--- config.mk ---
export PLATFORM = ihp-sg13g2
export DESIGN_NAME = bus_fabric_flat
export DESIGN_NICKNAME = d
export VERILOG_FILES = /design/src/rtl/bus_fabric_pkg.sv /design/src/rtl/bus_fabric_if.sv /design/src/rtl/bus_fabric_decoder.sv /design/src/rtl/bus_fabric.sv /design/src/flat_wrapper.sv
export SDC_FILE = /design/constraint.sdc
export NUM_CORES = 1
export LEC_CHECK = 0
export BUFFER_PORTS_ARGS = -buffer_cell sg13g2_buf_2
export CORE_AREA = 18 18 121 124
export DETAILED_ROUTE_END_ITERATION = 8
export DIE_AREA = 0 0 139 142
export PLACE_DENSITY_LB_ADDON = 0.25
export SYNTH_ARGS = -nofsm -noshare
export SYNTH_HDL_FRONTEND = slang
export SYNTH_HIERARCHICAL = 1
export SYNTH_SLANG_ARGS = --single-unit
--- constraint.sdc ---
create_clock -name clk -period 1.1 [get_ports clk]
set_input_delay 0.165 -clock clk [delete_from_list [all_inputs] [get_ports clk]]
set_output_delay 0.165 -clock clk [all_outputs]
set_load 0.02 [all_outputs]
--- src/rtl/bus_fabric_pkg.sv ---
// Shared types for the bus fabric: FSM states, operation codes and a small
// helper that turns the master strobes into an operation code.
package bus_fabric_pkg;

  typedef enum logic [1:0] {
    IDLE   = 2'd0,
    ACCESS = 2'd1,
    RESP   = 2'd2
  } state_t;

  typedef enum logic {
    OP_RD = 1'b0,
    OP_WR = 1'b1
  } op_t;

  // A write strobe selects OP_WR; anything else is treated as a read.
  function automatic op_t op_from_strobes(input logic wr);
    return wr ? OP_WR : OP_RD;
  endfunction

endpackage

--- src/rtl/bus_fabric_if.sv ---
// Bus bundle between the master, the fabric and the slave instances.
// The "slave" modport is the fabric's view: it answers the master and
// drives the slave-side strobes. The "master" modport is the environment's
// view: the upstream master plus the slave devices that answer the fabric.
interface bus_fabric_if #(
  parameter int DATA_WIDTH   = 8,
  parameter int ADDR_WIDTH   = 6,
  parameter int NO_OF_SLAVES = 3
);
  localparam int SEL_W = $clog2(NO_OF_SLAVES);
  localparam int OFS_W = ADDR_WIDTH - SEL_W;

  logic [ADDR_WIDTH-1:0]              m_addr;
  logic [DATA_WIDTH-1:0]              m_wdata;
  logic                               m_rd;
  logic                               m_wr;
  logic [DATA_WIDTH-1:0]              m_rdata;
  logic                               m_ready;
  logic                               m_err;
  logic [NO_OF_SLAVES-1:0]            s_en;
  logic [OFS_W-1:0]                   s_addr;
  logic [DATA_WIDTH-1:0]              s_wdata;
  logic                               s_rd;
  logic                               s_wr;
  logic [NO_OF_SLAVES*DATA_WIDTH-1:0] s_rdata;
  logic [NO_OF_SLAVES-1:0]            s_ready;

  modport master (
    output m_addr, m_wdata, m_rd, m_wr, s_rdata, s_ready,
    input  m_rdata, m_ready, m_err, s_en, s_addr, s_wdata, s_rd, s_wr
  );

  modport slave (
    input  m_addr, m_wdata, m_rd, m_wr, s_rdata, s_ready,
    output m_rdata, m_ready, m_err, s_en, s_addr, s_wdata, s_rd, s_wr
  );

endinterface

--- src/rtl/bus_fabric_decoder.sv ---
// Combinational address decoder: splits the master address into a slave
// index and a slave-local offset, and flags indices with no slave behind them.
module bus_fabric_decoder #(
  parameter int ADDR_WIDTH   = 6,
  parameter int NO_OF_SLAVES = 3,
  localparam int SEL_W = $clog2(NO_OF_SLAVES),
  localparam int OFS_W = ADDR_WIDTH - SEL_W
) (
  input  logic [ADDR_WIDTH-1:0]   addr,
  output logic [SEL_W-1:0]        sel,
  output logic [NO_OF_SLAVES-1:0] onehot,
  output logic                    hit,
  output logic [OFS_W-1:0]        ofs
);

  assign sel = addr[ADDR_WIDTH-1 -: SEL_W];
  assign ofs = addr[OFS_W-1:0];
  // Index values past the last slave are a decode miss.
  assign hit = (int'(sel) < NO_OF_SLAVES);

  for (genvar gi = 0; gi < NO_OF_SLAVES; gi++) begin : g_onehot
    assign onehot[gi] = hit && (sel == SEL_W'(gi));
  end

endmodule

--- src/rtl/bus_fabric.sv ---
// Single-master bus fabric for NO_OF_SLAVES slaves.
// IDLE samples a request, ACCESS holds the selected slave's strobes until it
// reports ready, RESP returns a one-cycle m_ready with data and error flag.
// Illegal requests (read and write together) and decode misses skip ACCESS.
// Optional feature macro: BUS_FABRIC_TIMEOUT_EN adds an access timeout that
// ends ACCESS with an error after TIMEOUT_CYCLES cycles without s_ready.
module bus_fabric
  import bus_fabric_pkg::*;
#(
  parameter int DATA_WIDTH     = 8,
  parameter int ADDR_WIDTH     = 6,
  parameter int NO_OF_SLAVES   = 3,
  parameter int TIMEOUT_CYCLES = 16
) (
  input logic         clk,
  input logic         rst,
  bus_fabric_if.slave bus
);

  localparam int SEL_W = $clog2(NO_OF_SLAVES);
  localparam int OFS_W = ADDR_WIDTH - SEL_W;

  if (NO_OF_SLAVES < 2) begin : g_bad_slaves
    $error("bus_fabric needs at least two slaves");
  end
  if (TIMEOUT_CYCLES < 1) begin : g_bad_timeout
    $error("bus_fabric TIMEOUT_CYCLES must be at least 1");
  end

  state_t                  state_reg, state_next;
  op_t                     op_reg;
  logic [OFS_W-1:0]        ofs_reg;
  logic [DATA_WIDTH-1:0]   wdata_reg;
  logic [DATA_WIDTH-1:0]   rdata_reg;
  logic [SEL_W-1:0]        sel_reg;
  logic [NO_OF_SLAVES-1:0] en_reg;
  logic                    err_reg;

  logic [SEL_W-1:0]        dec_sel;
  logic [NO_OF_SLAVES-1:0] dec_onehot;
  logic                    dec_hit;
  logic [OFS_W-1:0]        dec_ofs;

  logic                    req;
  logic                    reject;
  logic [DATA_WIDTH-1:0]   sel_rdata;
  logic                    sel_ready;
  logic                    timeout_hit;

  bus_fabric_decoder #(
    .ADDR_WIDTH   (ADDR_WIDTH),
    .NO_OF_SLAVES (NO_OF_SLAVES)
  ) u_decoder (
    .addr   (bus.m_addr),
    .sel    (dec_sel),
    .onehot (dec_onehot),
    .hit    (dec_hit),
    .ofs    (dec_ofs)
  );

  assign req    = bus.m_rd | bus.m_wr;
  // Both strobes at once, or an address with no slave, is answered directly with an error.
  assign reject = (bus.m_rd & bus.m_wr) | ~dec_hit;

  // Pick read data and ready of the registered slave; other slaves' ready is ignored.
  always_comb begin
    sel_rdata = '0;
    sel_ready = 1'b0;
    for (int i = 0; i < NO_OF_SLAVES; i++) begin
      if (sel_reg == SEL_W'(i)) begin
        sel_rdata = bus.s_rdata[i*DATA_WIDTH +: DATA_WIDTH];
        sel_ready = bus.s_ready[i];
      end
    end
  end

`ifdef BUS_FABRIC_TIMEOUT_EN
  localparam int CNT_W = $clog2(TIMEOUT_CYCLES + 1);
  logic [CNT_W-1:0] cnt_reg;

  // Count ACCESS cycles; zero on entry to ACCESS because it is held at zero in IDLE.
  always_ff @(posedge clk) begin
    if (rst) begin
      cnt_reg <= '0;
    end else if (state_reg == ACCESS) begin
      cnt_reg <= cnt_reg + CNT_W'(1);
    end else begin
      cnt_reg <= '0;
    end
  end

  // Fires on the ACCESS cycle whose increment brings the count to TIMEOUT_CYCLES.
  assign timeout_hit = (state_reg == ACCESS) &&
                       ((cnt_reg + CNT_W'(1)) == CNT_W'(TIMEOUT_CYCLES));
`else
  assign timeout_hit = 1'b0;
`endif

  // State register.
  always_ff @(posedge clk) begin
    if (rst) begin
      state_reg <= IDLE;
    end else begin
      state_reg <= state_next;
    end
  end

  // Next-state logic; a ready slave takes priority over a timeout.
  always_comb begin
    state_next = state_reg;
    case (state_reg)
      IDLE:    if (req) state_next = reject ? RESP : ACCESS;
      ACCESS:  if (sel_ready || timeout_hit) state_next = RESP;
      RESP:    state_next = IDLE;
      default: state_next = IDLE;
    endcase
  end

  // Request capture in IDLE and response capture at the end of ACCESS.
  always_ff @(posedge clk) begin
    if (rst) begin
      op_reg    <= OP_RD;
      ofs_reg   <= '0;
      wdata_reg <= '0;
      rdata_reg <= '0;
      sel_reg   <= '0;
      en_reg    <= '0;
      err_reg   <= 1'b0;
    end else begin
      case (state_reg)
        IDLE: begin
          if (req) begin
            op_reg    <= op_from_strobes(bus.m_wr);
            ofs_reg   <= dec_ofs;
            wdata_reg <= bus.m_wdata;
            rdata_reg <= '0;
            sel_reg   <= dec_sel;
            en_reg    <= reject ? '0 : dec_onehot;
            err_reg   <= reject;
          end
        end
        ACCESS: begin
          if (sel_ready) begin
            if (op_reg == OP_RD) rdata_reg <= sel_rdata;
            err_reg <= 1'b0;
          end else if (timeout_hit) begin
            err_reg <= 1'b1;
          end
        end
        default: ;
      endcase
    end
  end

  // Outputs: slave strobes only in ACCESS, master response only in RESP.
  always_comb begin
    bus.s_en    = '0;
    bus.s_rd    = 1'b0;
    bus.s_wr    = 1'b0;
    bus.s_addr  = ofs_reg;
    bus.s_wdata = wdata_reg;
    bus.m_ready = 1'b0;
    bus.m_err   = 1'b0;
    bus.m_rdata = '0;
    if (state_reg == ACCESS) begin
      bus.s_en = en_reg;
      bus.s_rd = (op_reg == OP_RD);
      bus.s_wr = (op_reg == OP_WR);
    end
    if (state_reg == RESP) begin
      bus.m_ready = 1'b1;
      bus.m_err   = err_reg;
      bus.m_rdata = rdata_reg;
    end
  end

endmodule

--- src/flat_wrapper.sv ---
// flat-port wrapper written by rule: the top's interface ports become plain ports
module bus_fabric_flat import bus_fabric_pkg::*;
#(
  parameter int DATA_WIDTH     = 8,
  parameter int ADDR_WIDTH     = 6,
  parameter int NO_OF_SLAVES   = 3,
  parameter int TIMEOUT_CYCLES = 16
)
  (clk, rst, bus_m_addr, bus_m_wdata, bus_m_rd, bus_m_wr, bus_s_rdata, bus_s_ready, bus_m_rdata, bus_m_ready, bus_m_err, bus_s_en, bus_s_addr, bus_s_wdata, bus_s_rd, bus_s_wr);
  bus_fabric_if #(.DATA_WIDTH(DATA_WIDTH), .ADDR_WIDTH(ADDR_WIDTH), .NO_OF_SLAVES(NO_OF_SLAVES)) bus_i ();
  input logic clk;
  input logic rst;
  input wire logic [$bits(bus_i.m_addr)-1:0] bus_m_addr;
  input wire logic [$bits(bus_i.m_wdata)-1:0] bus_m_wdata;
  input wire logic [$bits(bus_i.m_rd)-1:0] bus_m_rd;
  input wire logic [$bits(bus_i.m_wr)-1:0] bus_m_wr;
  input wire logic [$bits(bus_i.s_rdata)-1:0] bus_s_rdata;
  input wire logic [$bits(bus_i.s_ready)-1:0] bus_s_ready;
  output wire logic [$bits(bus_i.m_rdata)-1:0] bus_m_rdata;
  output wire logic [$bits(bus_i.m_ready)-1:0] bus_m_ready;
  output wire logic [$bits(bus_i.m_err)-1:0] bus_m_err;
  output wire logic [$bits(bus_i.s_en)-1:0] bus_s_en;
  output wire logic [$bits(bus_i.s_addr)-1:0] bus_s_addr;
  output wire logic [$bits(bus_i.s_wdata)-1:0] bus_s_wdata;
  output wire logic [$bits(bus_i.s_rd)-1:0] bus_s_rd;
  output wire logic [$bits(bus_i.s_wr)-1:0] bus_s_wr;
  assign bus_i.m_addr = bus_m_addr;
  assign bus_i.m_wdata = bus_m_wdata;
  assign bus_i.m_rd = bus_m_rd;
  assign bus_i.m_wr = bus_m_wr;
  assign bus_i.s_rdata = bus_s_rdata;
  assign bus_i.s_ready = bus_s_ready;
  assign bus_m_rdata = bus_i.m_rdata;
  assign bus_m_ready = bus_i.m_ready;
  assign bus_m_err = bus_i.m_err;
  assign bus_s_en = bus_i.s_en;
  assign bus_s_addr = bus_i.s_addr;
  assign bus_s_wdata = bus_i.s_wdata;
  assign bus_s_rd = bus_i.s_rd;
  assign bus_s_wr = bus_i.s_wr;
  bus_fabric #(.DATA_WIDTH(DATA_WIDTH), .ADDR_WIDTH(ADDR_WIDTH), .NO_OF_SLAVES(NO_OF_SLAVES), .TIMEOUT_CYCLES(TIMEOUT_CYCLES)) u_core (.clk(clk), .rst(rst), .bus(bus_i));
endmodule
Word level (Yosys, flattened, before mapping)

Index checks and enable logic that the tools add are counted.

Bits in registers: 29
Bits in latches: 0
Memory bits (writable): 0
ROM bits: 0
Output and inout bits: 27
Logic and storage cells: 59
Memories: 0

Add/sub/neg operators: 0
Multipliers: 0
Divide/modulo/power cells: 0
Order comparisons: 1
Equal/unequal tests: 9
Shift operators: 0
Mux-type cells: 25
Bitwise operators: 5
Reduce and logical (&&, ||, !) cells: 11

Operator list:

| kind                                                                   | number |
|---|---|
| 8-bit two-way mux                                                      | 7 |
| 8-bit one-hot mux with 2 select lines                                  | 1 |
| 1-bit two-way mux                                                      | 10 |
| 2-bit by 1-bit equality test with 1-bit output (second input constant) | 3 |
| 2-bit equality test (second input constant)                            | 3 |
| 2-bit zero test                                                        | 3 |
| 2-bit two-way mux                                                      | 3 |
| 3-bit two-way mux                                                      | 2 |
| 2-bit by 1-bit != test with 1-bit output (second input constant)       | 2 |
| 2-bit one-hot mux with 2 select lines                                  | 1 |
| 2-bit AND reduction                                                    | 2 |
| 4-bit AND reduction                                                    | 1 |
| 1-bit logical AND                                                      | 3 |
| 3-bit AND reduction                                                    | 1 |
| 2-bit less-than comparator (second input constant)                     | 1 |
| 2-bit != test (second input constant)                                  | 1 |
| 1-bit NOT                                                              | 2 |
| 1-bit OR                                                               | 2 |
| 1-bit one-hot mux with 2 select lines                                  | 1 |
| 2-bit nonzero test                                                     | 1 |
| 1-bit AND                                                              | 1 |

Longest topological paths before layout

Gate-level depths: netlist of run 1.

Depth in word-level cells: 7
Depth in mapped cells: 6
Gate-level depth less buffers: 5

Modules after synthesis

The synthesis of run 1 kept the hierarchy.

Modules (own cells, without submodules):

| module             | instances | cells an instance | area an instance (µm²) |
|---|---|---|---|
| bus_fabric         | 1         | 179               | 3038.8 |
| bus_fabric_decoder | 1         | 10                | 76.2 |

Worst setup path before layout of run 1

No wires, ideal clock.

Kind: register -> register
Start: register u_core.sel_reg[0]
End: register u_core.state_reg[0]
Setup time: 128 ps
Arrival time: 750 ps
Path slack: 222 ps
Cell stages (with the launch flop): 6
Period minus slack after synthesis: 878 ps
Path through: dfrbpq_1 > mux2_1 > mux2_1 > buf_4 > mux2_1 > nor3_2

Longest elaborated chain between the ends: 6

RTL lines:

| what                                                   | RTL line          | RTL |
|---|---|---|
| start: declaration                                     | bus_fabric.sv:35  | `logic [SEL_W-1:0] sel_reg;` |
| start signal: assignment                               | bus_fabric.sv:137 | `sel_reg <= dec_sel;` |
| 2-bit zero test                                        | bus_fabric.sv:70  | `if (sel_reg == SEL_W'(i)) begin` |
| 1-bit two-way mux (2 in a row)                         | bus_fabric.sv:70  |  |
| 1-bit two-way mux (*)                                  | bus_fabric.sv:70  |  |
| 2-bit by 1-bit != test with 1-bit output (no line) (*) | n/a               |  |
| 2-bit AND reduction (no line) (*)                      | n/a               |  |
| end signal: assignment                                 | bus_fabric.sv:104 | `state_reg <= state_next;` |
| end: declaration                                       | bus_fabric.sv:30  | `state_t state_reg, state_next;` |

Mark *: on every way between the ends. The rest lies on a longest branch, timed or not.
A chain may end at the register's enable or synchronous reset.

Worst setup path in the final report of run 1

Start: register u_core.state_reg[1]
End: output bus_m_rdata[5]

Longest elaborated chain between the ends: 2

RTL lines:

| what                | RTL line           | RTL |
|---|---|---|
| 2-bit equality test | bus_fabric.sv:170  | `if (state_reg == RESP) begin` |
| 8-bit two-way mux   | bus_fabric.sv:170  |  |
| end: declaration    | flat_wrapper.sv:19 | `output wire logic [$bits(bus_i.m_rdata)-1:0] bus_m_rdata;` |

Every way passes these cells.

==> metrics.yaml, run 1 <==
ioPinCount: 72
fillers: 674
globalRouteOverflowTotal: 0
post_route_cells_drive_above_1_share_pct: 40.39
rsz0062_at_grt: "true"
period_needed_ns: 1.050
hold_ws_ns: 0.1079
antenna_found_initial: 0
top_layer_used: "Metal4"
powerDensity_nw_per_um2: 622.1
holdCritPathClass: "in2reg"
routabilityCongestion: 0.5225
synthTopCellsByCount: "dfrbpq_1 (29), nand2_1 (25), and2_1 (15)"
crit_chain: "inv_2, nor2_2, buf_8, and2_2, buf_8"
holdPathStages: 3
r2r-end: "u_core/bus.s_wdata[3]"
seqCellArea_um2: 1424
hpwl_um: 5619
placed_area_um2: 3950
ys_types: 29
yosysMostFrequentCell: "dfrbpq_1"
multi_input_area_um2: 1528
grt_max_degree: 9
slew_viol_final: 0
taps: 0
cap_violations: 0
wl_per_cell_um: 22.41
clock_latency_ns: 0.22
synth_seq_area_share_pct: 45.61
tritoncts: "built"
drt-total-wl_um: 6881
slew_headroom_pct: 87.88
die_x_um: 139
status: "complete, no violations"
numCtsBuffers: 9
setup_viol_count_final: 0
hp-start: "bus_m_wdata[2]"
dieArea_um2: 19740
num_antenna_cells: 0
p_clk_share_pct: 22.0
finClkSkew_ns: 0.006828
port-buffer-count: 71
worst_ep_arrival_time_ns: 0.89
wl_metal2_um: 3347
wl_metal3_um: 3510
synthCells: 189
rows: 27
min_to: "u_core/bus.s_wdata[2]"
reg2reg_slack_ns: 0.11
switching_power_mw: 0.5659
swShare_pct: 21.54
yosys.area.top_type_share_pct: 45.61
path_class: "reg2out"
grt_pass1_vias: 1734
leakage_nw: 413.0
ys_top_cells_by_area: "dfrbpq_1 (46%), mux2_1 (7.0%), nand2_1 (5.8%)"
crit_path_frequent_cell: "buf_8"
yosysTopAreaCell: "dfrbpq_1"
cts-htree-levels: 3
synth_ff_type: "dfrbpq_1"
fmax_mhz: 952.3
seqPwrFrac_pct: 59.3
finalHoldViolCount: 0
drv_fanout: 0
combinationalPowerShare_pct: 18.7
fin_area_um2: 4222
ant_nets: 0
critical_path.slowest_cell: "dfrbpq_2"
worstPathRequired_ns: 0.94
die_y_um: 142
crit_path_start: "u_core/state_reg[1]"
start_kind: "register"
clkSinkCount: 29
clk_pin_slew_worst_paths_ns: 0.04
finalCritPeriodShare_pct: 95.46
grtUsageTotal_pct: 5.033
tightest_slew_ns: 0.3039
viasPerCell: 4.984
crit_fanout: 6
ys_warn_count: 5
nets: 351
total_power_mw: 2.627
drt_pass1_iterations: 4
r2r_start: "u_core/state_reg[1]"
drtIter0Drc: 50
grt_pass1_wl_um: 10670
slowest_delay_ns: 0.23
fin_util_pct: 40.27
avgSynthCellArea_um2: 16.48
dpl_worst_slack_ns: 0.1012
ys_ff_latch: 29
wl_metal4_um: 23
cp_num_buf_inv: 3
area_growth_pct: 35.53
layout_setup_ws_ns: 0.04991
core_um2: 10480
root_buffer: "buf_4"
reg2reg_depth: 6
start_util_pct: 29.72
peakVddDrop_mv: 5.269
via_count: 1530
syn_area_um2: 3115
internal-power_mw: 2.060
critPathCaptureType: "output port"
clockBufferDepth: 2
drc: 0
cp_top_family: "flip-flops"
final cells by class:
cell class              count  share of cell area [%]
tie cells                  29                   4.985
multi-input cells         142                   36.18
clock buffers               9                   3.094
clock inverters             3                  0.3868
repair buffers             92                   21.01
inverters                   3                  0.6016
flip-flops and latches     29                   33.73
tightest hold or removal path: cells and delay by family:
kind            cells  cell delay, ns
compound gates      1            0.04
simple gates        1            0.03
buf+inv             1            0.06
metal layers:
metal | up-vias | track usage, %
Metal1 | 869 | -
Metal2 | 657 | 11.46
Metal3 | 4 | 8.965
Metal4 | 0 | 0
Metal5 | - | 0
cells by family (layout without fill, tap and decap cells):
family                    count (synthesis)  in the layout  share of synthesized area [%]
AOI/OAI and AO/OA                        39             39                          13.62
xor gates and xnor gates                  1              1                         0.4660
buffers and inverters                    17            107                          5.301
DFF                                      29             29                          45.61
muxes                                    12             12                          6.990
other                                     1             29                         0.2330
and+or+nand+nor                          90             90                          27.78
power groups by stage:
| stage | Combinational, mW | Sequential, mW | Clock (mW) |
|---|---|---|---|
| 5_1_grt | 0.542 | 1.56 | 0.651 |
| 3_5_place_dp | 0.476 | 1.57 | 0 |
| 2_1_floorplan | 0.303 | 1.59 | 0 |
| 6_report | 0.491 | 1.56 | 0.579 |
| 3_3_place_gp | 0.473 | 1.57 | 0 |
| 4_1_cts | 0.487 | 1.56 | 0.600 |
cells in the final DEF, fill, tap and decap left out, types with 3 or more instances in the layout:
| cell type | instances |
|---|---|
| inv_1 | 3 |
| buf_1 | 14 |
| nand2_1 | 25 |
| tiehi | 29 |
| nand2b_1 | 10 |
| nand2_2 | 10 |
| a22oi_1 | 9 |
| buf_4 | 10 |
| nor2b_2 | 3 |
| dfrbpq_1 | 27 |
| a21oi_1 | 8 |
| buf_8 | 5 |
| nand3b_1 | 8 |
| nor2b_1 | 4 |
| nor3_2 | 3 |
| mux2_1 | 12 |
| nand3_1 | 3 |
| buf_2 | 72 |
| a21oi_2 | 10 |
| and2_1 | 14 |
| o21ai_1 | 12 |
| nor2_2 | 4 |
through the flow:
| stage | TNS [ns] | cells |
|---|---|---|
| finish | 0 | 307 |
| global route | -0.1319 | 307 |
| CTS | 0 | 303 |
| detailed placement | 0 | 290 |
| global placement | 0 | 290 |
| floorplan | 0 | 217 |
worst max path at each step:
stage | endpoint | slack [ns] | cells past startpoint
global route | bus_m_rdata[4] | -0.03 | 5
CTS | bus_m_rdata[5] | 0.0003 | 5
detailed placement | u_core/rdata_reg[5] | 0.10 | 5
floorplan | u_core/state_reg[0] | 0.22 | 5
global placement | bus_m_rdata[7] | 0.11 | 5
finish | bus_m_rdata[5] | 0.05 | 5
timing repair:
action,CTS,global route
hold buffers,0,0
hold endpoints to repair,0,0
pin swaps,1,2
gates cloned,0,0
resized for setup,2,9
setup buffers,1,4
endpoints found under the setup margin,13,12
No activity file was read; power rests on OpenSTA's default activity.
==> run 2, diff against run 1 <==
--- a/config.mk
+++ b/config.mk
@@ -5,12 +5,13 @@
 export SDC_FILE = /design/constraint.sdc
 export NUM_CORES = 1
 export LEC_CHECK = 0
-export BUFFER_PORTS_ARGS = -buffer_cell sg13g2_buf_2
 export CORE_AREA = 18 18 121 124
 export DETAILED_ROUTE_END_ITERATION = 8
 export DIE_AREA = 0 0 139 142
+export DONT_BUFFER_PORTS = 1
 export PLACE_DENSITY_LB_ADDON = 0.25
 export SYNTH_ARGS = -nofsm -noshare
 export SYNTH_HDL_FRONTEND = slang
 export SYNTH_HIERARCHICAL = 1
 export SYNTH_SLANG_ARGS = --single-unit
+export TNS_END_PERCENT = 5
==> run 2 against run 1 <==
- the run now ends with fanout limit unresolved
- largest power group unchanged
- register-to-register slack got worse by 0.03 ns
- first-iteration DRC count increased by 36%
- setup slack improved by 0.032 ns
==> metrics.yaml, run 2 (synthesized netlist as in run 1, its figures left out) <==
leakage_nw: 442.5  # +7.1%
ioPinCount: 72  # unchanged
dieArea_um2: 19740  # unchanged
slew_viol_final: 0  # unchanged
port-buffer-count: 0  # -100%
critPathCaptureType: "register"
layout_common_cells: "tiehi (29), dfrbpq_1 (28), nand2_1 (25)"
die_x_um: 139  # unchanged
grtUsageTotal_pct: 4.765  # -0.27 points
wl_metal3_um: 3451  # -1.7%
wl_metal4_um: 0  # -100%
hpwl_um: 5078  # -9.6%
rsz0062_at_grt: "false"
combinationalPowerShare_pct: 15.0  # -3.7 points
tritoncts: "built"
finalCritPeriodShare_pct: 92.53  # -2.9 points
grt_max_degree: 31  # +22
worst_ep_arrival_time_ns: 1.11  # +0.22 ns
area_growth_pct: 15.20
p_clk_share_pct: 22.6  # +0.6 points
switching_power_mw: 0.5373  # -5.1%
routabilityCongestion: 0.5313  # +1.7%
core_um2: 10480  # unchanged
swShare_pct: 21.18  # -0.36 points
wl_metal2_um: 3237  # -3.3%
setup_viol_count_final: 0  # unchanged
antenna_found_initial: 0  # unchanged
finClkSkew_ns: 0.002527  # -0.004300 ns
cts-htree-levels: 3  # unchanged
top_layer_used: "Metal3"
globalRouteOverflowTotal: 0  # unchanged
num_antenna_cells: 0  # unchanged
internal-power_mw: 1.999  # -3.0%
slowest_delay_ns: 0.23  # about the same
start_util_pct: 29.72  # unchanged
drc: 0  # unchanged
viasPerCell: 5.423  # +8.8%
grt_pass1_wl_um: 9842  # -7.8%
root_buffer: "buf_4"
drtIter0Drc: 68  # +36%
violations: "fanout limit"
fin_area_um2: 3589  # -15%
place_inst: 217  # -25%
peakVddDrop_mv: 5.700  # +8.2%
post_route_cells_drive_above_1_share_pct: 23.85  # -17 points
clockBufferDepth: 2  # unchanged
drt-total-wl_um: 6688  # -2.8%
critical_path.slowest_cell: "dfrbpq_1"
tightest_slew_ns: 0.3771  # +0.07320 ns
instances_no_fill: 239  # -22%
final_common_cell: "tiehi"
clock_latency_ns: 0.22  # about the same
clk_pin_slew_worst_paths_ns: 0.04  # about the same
fmax_mhz: 982.5  # +3.2%
finalHoldViolCount: 0  # unchanged
slew_headroom_pct: 84.96  # -2.9 points
worstPathRequired_ns: 1.19  # +0.25 ns
wl_per_cell_um: 27.98  # +25%
period_needed_ns: 1.018  # -0.03225 ns
cap_violations: 0  # unchanged
ant_nets: 0  # unchanged
crit_chain: "mux2_1, mux2_1, mux2_1, nor3_2"
grt_pass1_vias: 1414  # -18%
crit_fanout: 8  # +2
powerDensity_nw_per_um2: 706.8  # +14%
path_class: "reg2reg"
nets: 283  # -19%
holdCritPathClass: "in2reg"
via_count: 1296  # -15%
drv_fanout: 1  # +1
rows: 27  # unchanged
clkSinkCount: 29  # unchanged
die_y_um: 142  # unchanged
start_kind: "register"
drt_pass1_iterations: 4  # unchanged
crit_path_frequent_cell: "mux2_1"
taps: 0  # unchanged
numCtsBuffers: 9  # unchanged
status: "complete, but fails checks"
seqPwrFrac_pct: 62.4  # +3.1 points
placed_area_um2: 3290  # -17%
run 2: area by class of cell:
type	instances	area, um2
Clock buffer	9	130.6
Clock inverter	3	16.33
Fill cell	705	6895
Inverter	3	23.59
Multi-Input combinational cell	142	1546
Sequential cell	29	1422
Tie cell	29	210.5
Timing Repair Buffer	24	239.5
run 2: final timing paths:
path | end | depth (start not counted) | slack, ns | startpoint
setup / recovery | u_core/state_reg[0] | 4 | 0.08 | u_core/sel_reg[0]
hold / removal | u_core/bus.s_wdata[2] | 2 | 0.04 | bus_m_wdata[2]
setup reg to reg | u_core/state_reg[0] | 4 | 0.08 | u_core/sel_reg[0]
hold reg to reg | u_core/en_reg[0] | 2 | 0.30 | u_core/en_reg[0]
run 2: critical path: cells and delay by family (launching register included):
| family | cells | cell delay, ns |
|---|---|---|
| simple gates | 1 | 0.07 |
| mux | 3 | 0.60 |
| flops | 1 | 0.23 |
run 2: power groups by stage:
stage | clock [mW] | sequential, mW | combinational [mW]
finish | 0.574 | 1.58 | 0.380
global route | 0.652 | 1.59 | 0.427
floorplan | 0 | 1.59 | 0.303
global placement | 0 | 1.60 | 0.346
detailed placement | 0 | 1.60 | 0.346
CTS | 0.601 | 1.59 | 0.358
run 2: repair_timing:
item | in CTS | in global routing
setup endpoints to repair | 11 | 7
pin swaps | 0 | 1
endpoints found under the hold margin | 1 | 5
hold buffers | 2 | 3
gates cloned | 0 | 0
setup buffers | 0 | 5
gates resized for setup | 9 | 5
run 2: metal layers:
metal,vias to the layer above,GRT usage [%]
Metal3,0,8.449
Metal2,566,10.90
Metal5,-,0
Metal4,0,0
Metal1,730,-
run 2: stage by stage:
step	util [%]	worst slack [ns]	hold slack, ns	power [mW]	setup TNS, ns
floorplan	-	0.2221	0.2642	1.888	0
global placement	31.38	0.07980	0.2383	1.947	0
detailed placement	31.38	0.07764	0.2369	1.948	0
CTS	33.33	-0.003375	0.008038	2.546	-0.009351
global route	34.23	0.005809	0.01453	2.669	0
finish	34.23	0.08216	0.03910	2.537	0
==> run 3, diff against run 2 <==
==> constraint.sdc (replaced) <==
create_clock -name clk -period 1.1 [get_ports clk]
set_input_delay 0.22 -clock clk [delete_from_list [all_inputs] [get_ports clk]]
set_output_delay 0.22 -clock clk [all_outputs]
set_load 0.02 [all_outputs]
==> run 3 against run 2 <==
- the run now ends clean
- non-clock buffer count down 5
- sequential cell count unchanged
- setup slack worse by 0.025 ns
- die area unchanged
- utilization down 0.54 points
- global-route usage up 0.13 points
- wire length up 0.24%
- final cell count down 2.1%
- register-to-register slack better by 0.03 ns
- worst hold slack better by 0.0050 ns
- sequential power about the same
==> metrics.yaml, run 3 (synthesized netlist as in run 1, its figures left out) <==
root_buffer: "buf_4"
core_um2: 10480  # unchanged
critical_path.slowest_cell: "dfrbpq_2"
routabilityCongestion: 0.5303  # -0.19%
clk_pin_slew_worst_paths_ns: 0.04  # about the same
holdCritPathClass: "in2reg"
fmax_mhz: 958.6  # -2.4%
dieArea_um2: 19740  # unchanged
r2r_start: "u_core/state_reg[1]"
drv_fanout: 0  # -1
crit_path_start: "u_core/state_reg[1]"
cp_num_buf_inv: 1  # +1
status: "complete, no violations"
layout_common_cells: "tiehi (29), dfrbpq_1 (27), nand2_1 (25)"
crit_fanout: 4  # -4
leakage_nw: 445.1  # +0.59%
grtUsageTotal_pct: 4.894  # +0.13 points
worstPathRequired_ns: 0.88  # -0.31 ns
clock_latency_ns: 0.23  # about the same
ant_nets: 0  # unchanged
die_y_um: 142  # unchanged
numCtsBuffers: 9  # unchanged
period_needed_ns: 1.043  # +0.02538 ns
start_util_pct: 29.72  # unchanged
grt_pass1_wl_um: 9842  # unchanged
clkSinkCount: 29  # unchanged
finalHoldViolCount: 0  # unchanged
setup_tns_ns: 0  # unchanged
r2r-end: "u_core/bus.s_wdata[3]"
critPathCaptureType: "output port"
setup_viol_count_final: 0  # unchanged
num_antenna_cells: 0  # unchanged
cp_top_family: "simple AND/OR/NAND/NOR gates"
rows: 27  # unchanged
area_growth_pct: 13.40
holdPathStages: 1  # -1
post_route_cells_drive_above_1_share_pct: 26.50  # +2.6 points
slew_viol_final: 0  # unchanged
slew_headroom_pct: 92.41  # +7.5 points
final_common_cell: "tiehi"
reg2reg_depth: 6  # +2
peakVddDrop_mv: 11.18  # +96%
cap_violations: 0  # unchanged
hpwl_um: 5305  # +4.5%
drt-total-wl_um: 6704  # +0.24%
clockBufferDepth: 2  # unchanged
ioPinCount: 72  # unchanged
cp_num_cells: 3  # -1
start_kind: "register"
wl_per_cell_um: 28.65  # +2.4%
worst_ep_arrival_time_ns: 0.82  # -0.29 ns
path_class: "reg2out"
tritoncts: "built"
nets: 278  # -1.8%
drtIter0Drc: 63  # -7.4%
finClkSkew_ns: 0.006792  # +0.004265 ns
via_count: 1293  # -0.23%
antenna_found_initial: 0  # unchanged
grt_max_degree: 31  # unchanged
viasPerCell: 5.526  # +1.9%
instances_no_fill: 234  # -2.1%
reg2reg_slack_ns: 0.11  # +0.03 ns
endpoint: "bus_s_en[1]"
drc: 0  # unchanged
drt_pass1_iterations: 4  # unchanged
globalRouteOverflowTotal: 0  # unchanged
powerDensity_nw_per_um2: 718.6  # +1.7%
multi_input_area_um2: 1553  # +0.47%
tightest_slew_ns: 0.1903  # -0.1868 ns
cts-htree-levels: 3  # unchanged
port-buffer-count: 0  # unchanged
place_inst: 220  # +1.4%
rsz0062_at_grt: "true"
die_x_um: 139  # unchanged
slowest_delay_ns: 0.20  # -0.03 ns
fillers: 710  # +0.71%
finalCritPeriodShare_pct: 94.84  # +2.3 points
crit_chain: "buf_1, nor2_2, and2_1"
seqCellArea_um2: 1424  # +0.13%
taps: 0  # unchanged
grt_pass1_vias: 1408  # -0.42%
run 3: cell types whose count changed in the layout (fill, tap and decap cells not counted):
cell,previous run,this run
buf_4,9,11
nor3_1,1,0
dfrbpq_1,28,27
dfrbpq_2,1,2
nor3_2,3,4
inv_1,4,3
dlygate4sd3_1,5,0
inv_2,1,2
buf_1,16,14
run 3: where the power goes:
part	total (mW)	switching [mW]	internal [mW]
logic	0.373	0.202	0.170
registers	1.58	0.0603	1.52
clock network	0.583	0.276	0.307
total	2.54	0.539	2.00
run 3: worst min-delay path by stage:
stage | start | end | slack, ns
2_1_floorplan | u_core/en_reg[1] | u_core/en_reg[1] | 0.27
3_3_place_gp | u_core/en_reg[2] | u_core/en_reg[2] | 0.28
3_5_place_dp | u_core/en_reg[1] | u_core/en_reg[1] | 0.28
4_1_cts | rst | u_core/bus.s_wdata[3] | 0.05
5_1_grt | rst | u_core/bus.s_addr[3] | 0.03
6_report | rst | u_core/bus.s_wdata[0] | 0.04
run 3: metal layers:
layer | vias to the layer above | global-route usage (%) | routed length, um
Metal1 | 719 | - | -
Metal5 | - | 0 | 0
Metal3 | 13 | 8.858 | 3469
Metal4 | 0 | 0 | 70
Metal2 | 561 | 10.95 | 3164
run 3: repair_timing:
item / in CTS / in global routing
setup buffers: 1 / 1
gates resized for setup: 8 / 10
cloned: 0 / 0
pin swaps: 1 / 6
hold buffers: 0 / 0
setup endpoints to repair: 12 / 14
run 3: final cells by class:
type	count	area share, %
clock buffers	9	3.698
flip-flops and latches	29	40.32
tie cells	29	5.958
repair buffers	19	4.879
inverters	3	0.7191
clock inverters	3	0.4622
multi-input cells	142	43.97
run 3: per-stage QoR:
step                      utilization, %  hold WS, ns  power, mW  setup slack (ns)  cell area (um2)
final                              33.70      0.04405      2.539           0.05678             3533
after detailed placement           31.69       0.2802      1.963            0.1150             3322
after CTS                          33.40      0.05061      2.559         -0.009034             3502
after floorplan                        -       0.2721      1.888            0.2221             3319
after global routing               33.70      0.03002      2.667         -0.008996             3533
after global placement             31.69       0.2790      1.960            0.1330             3322
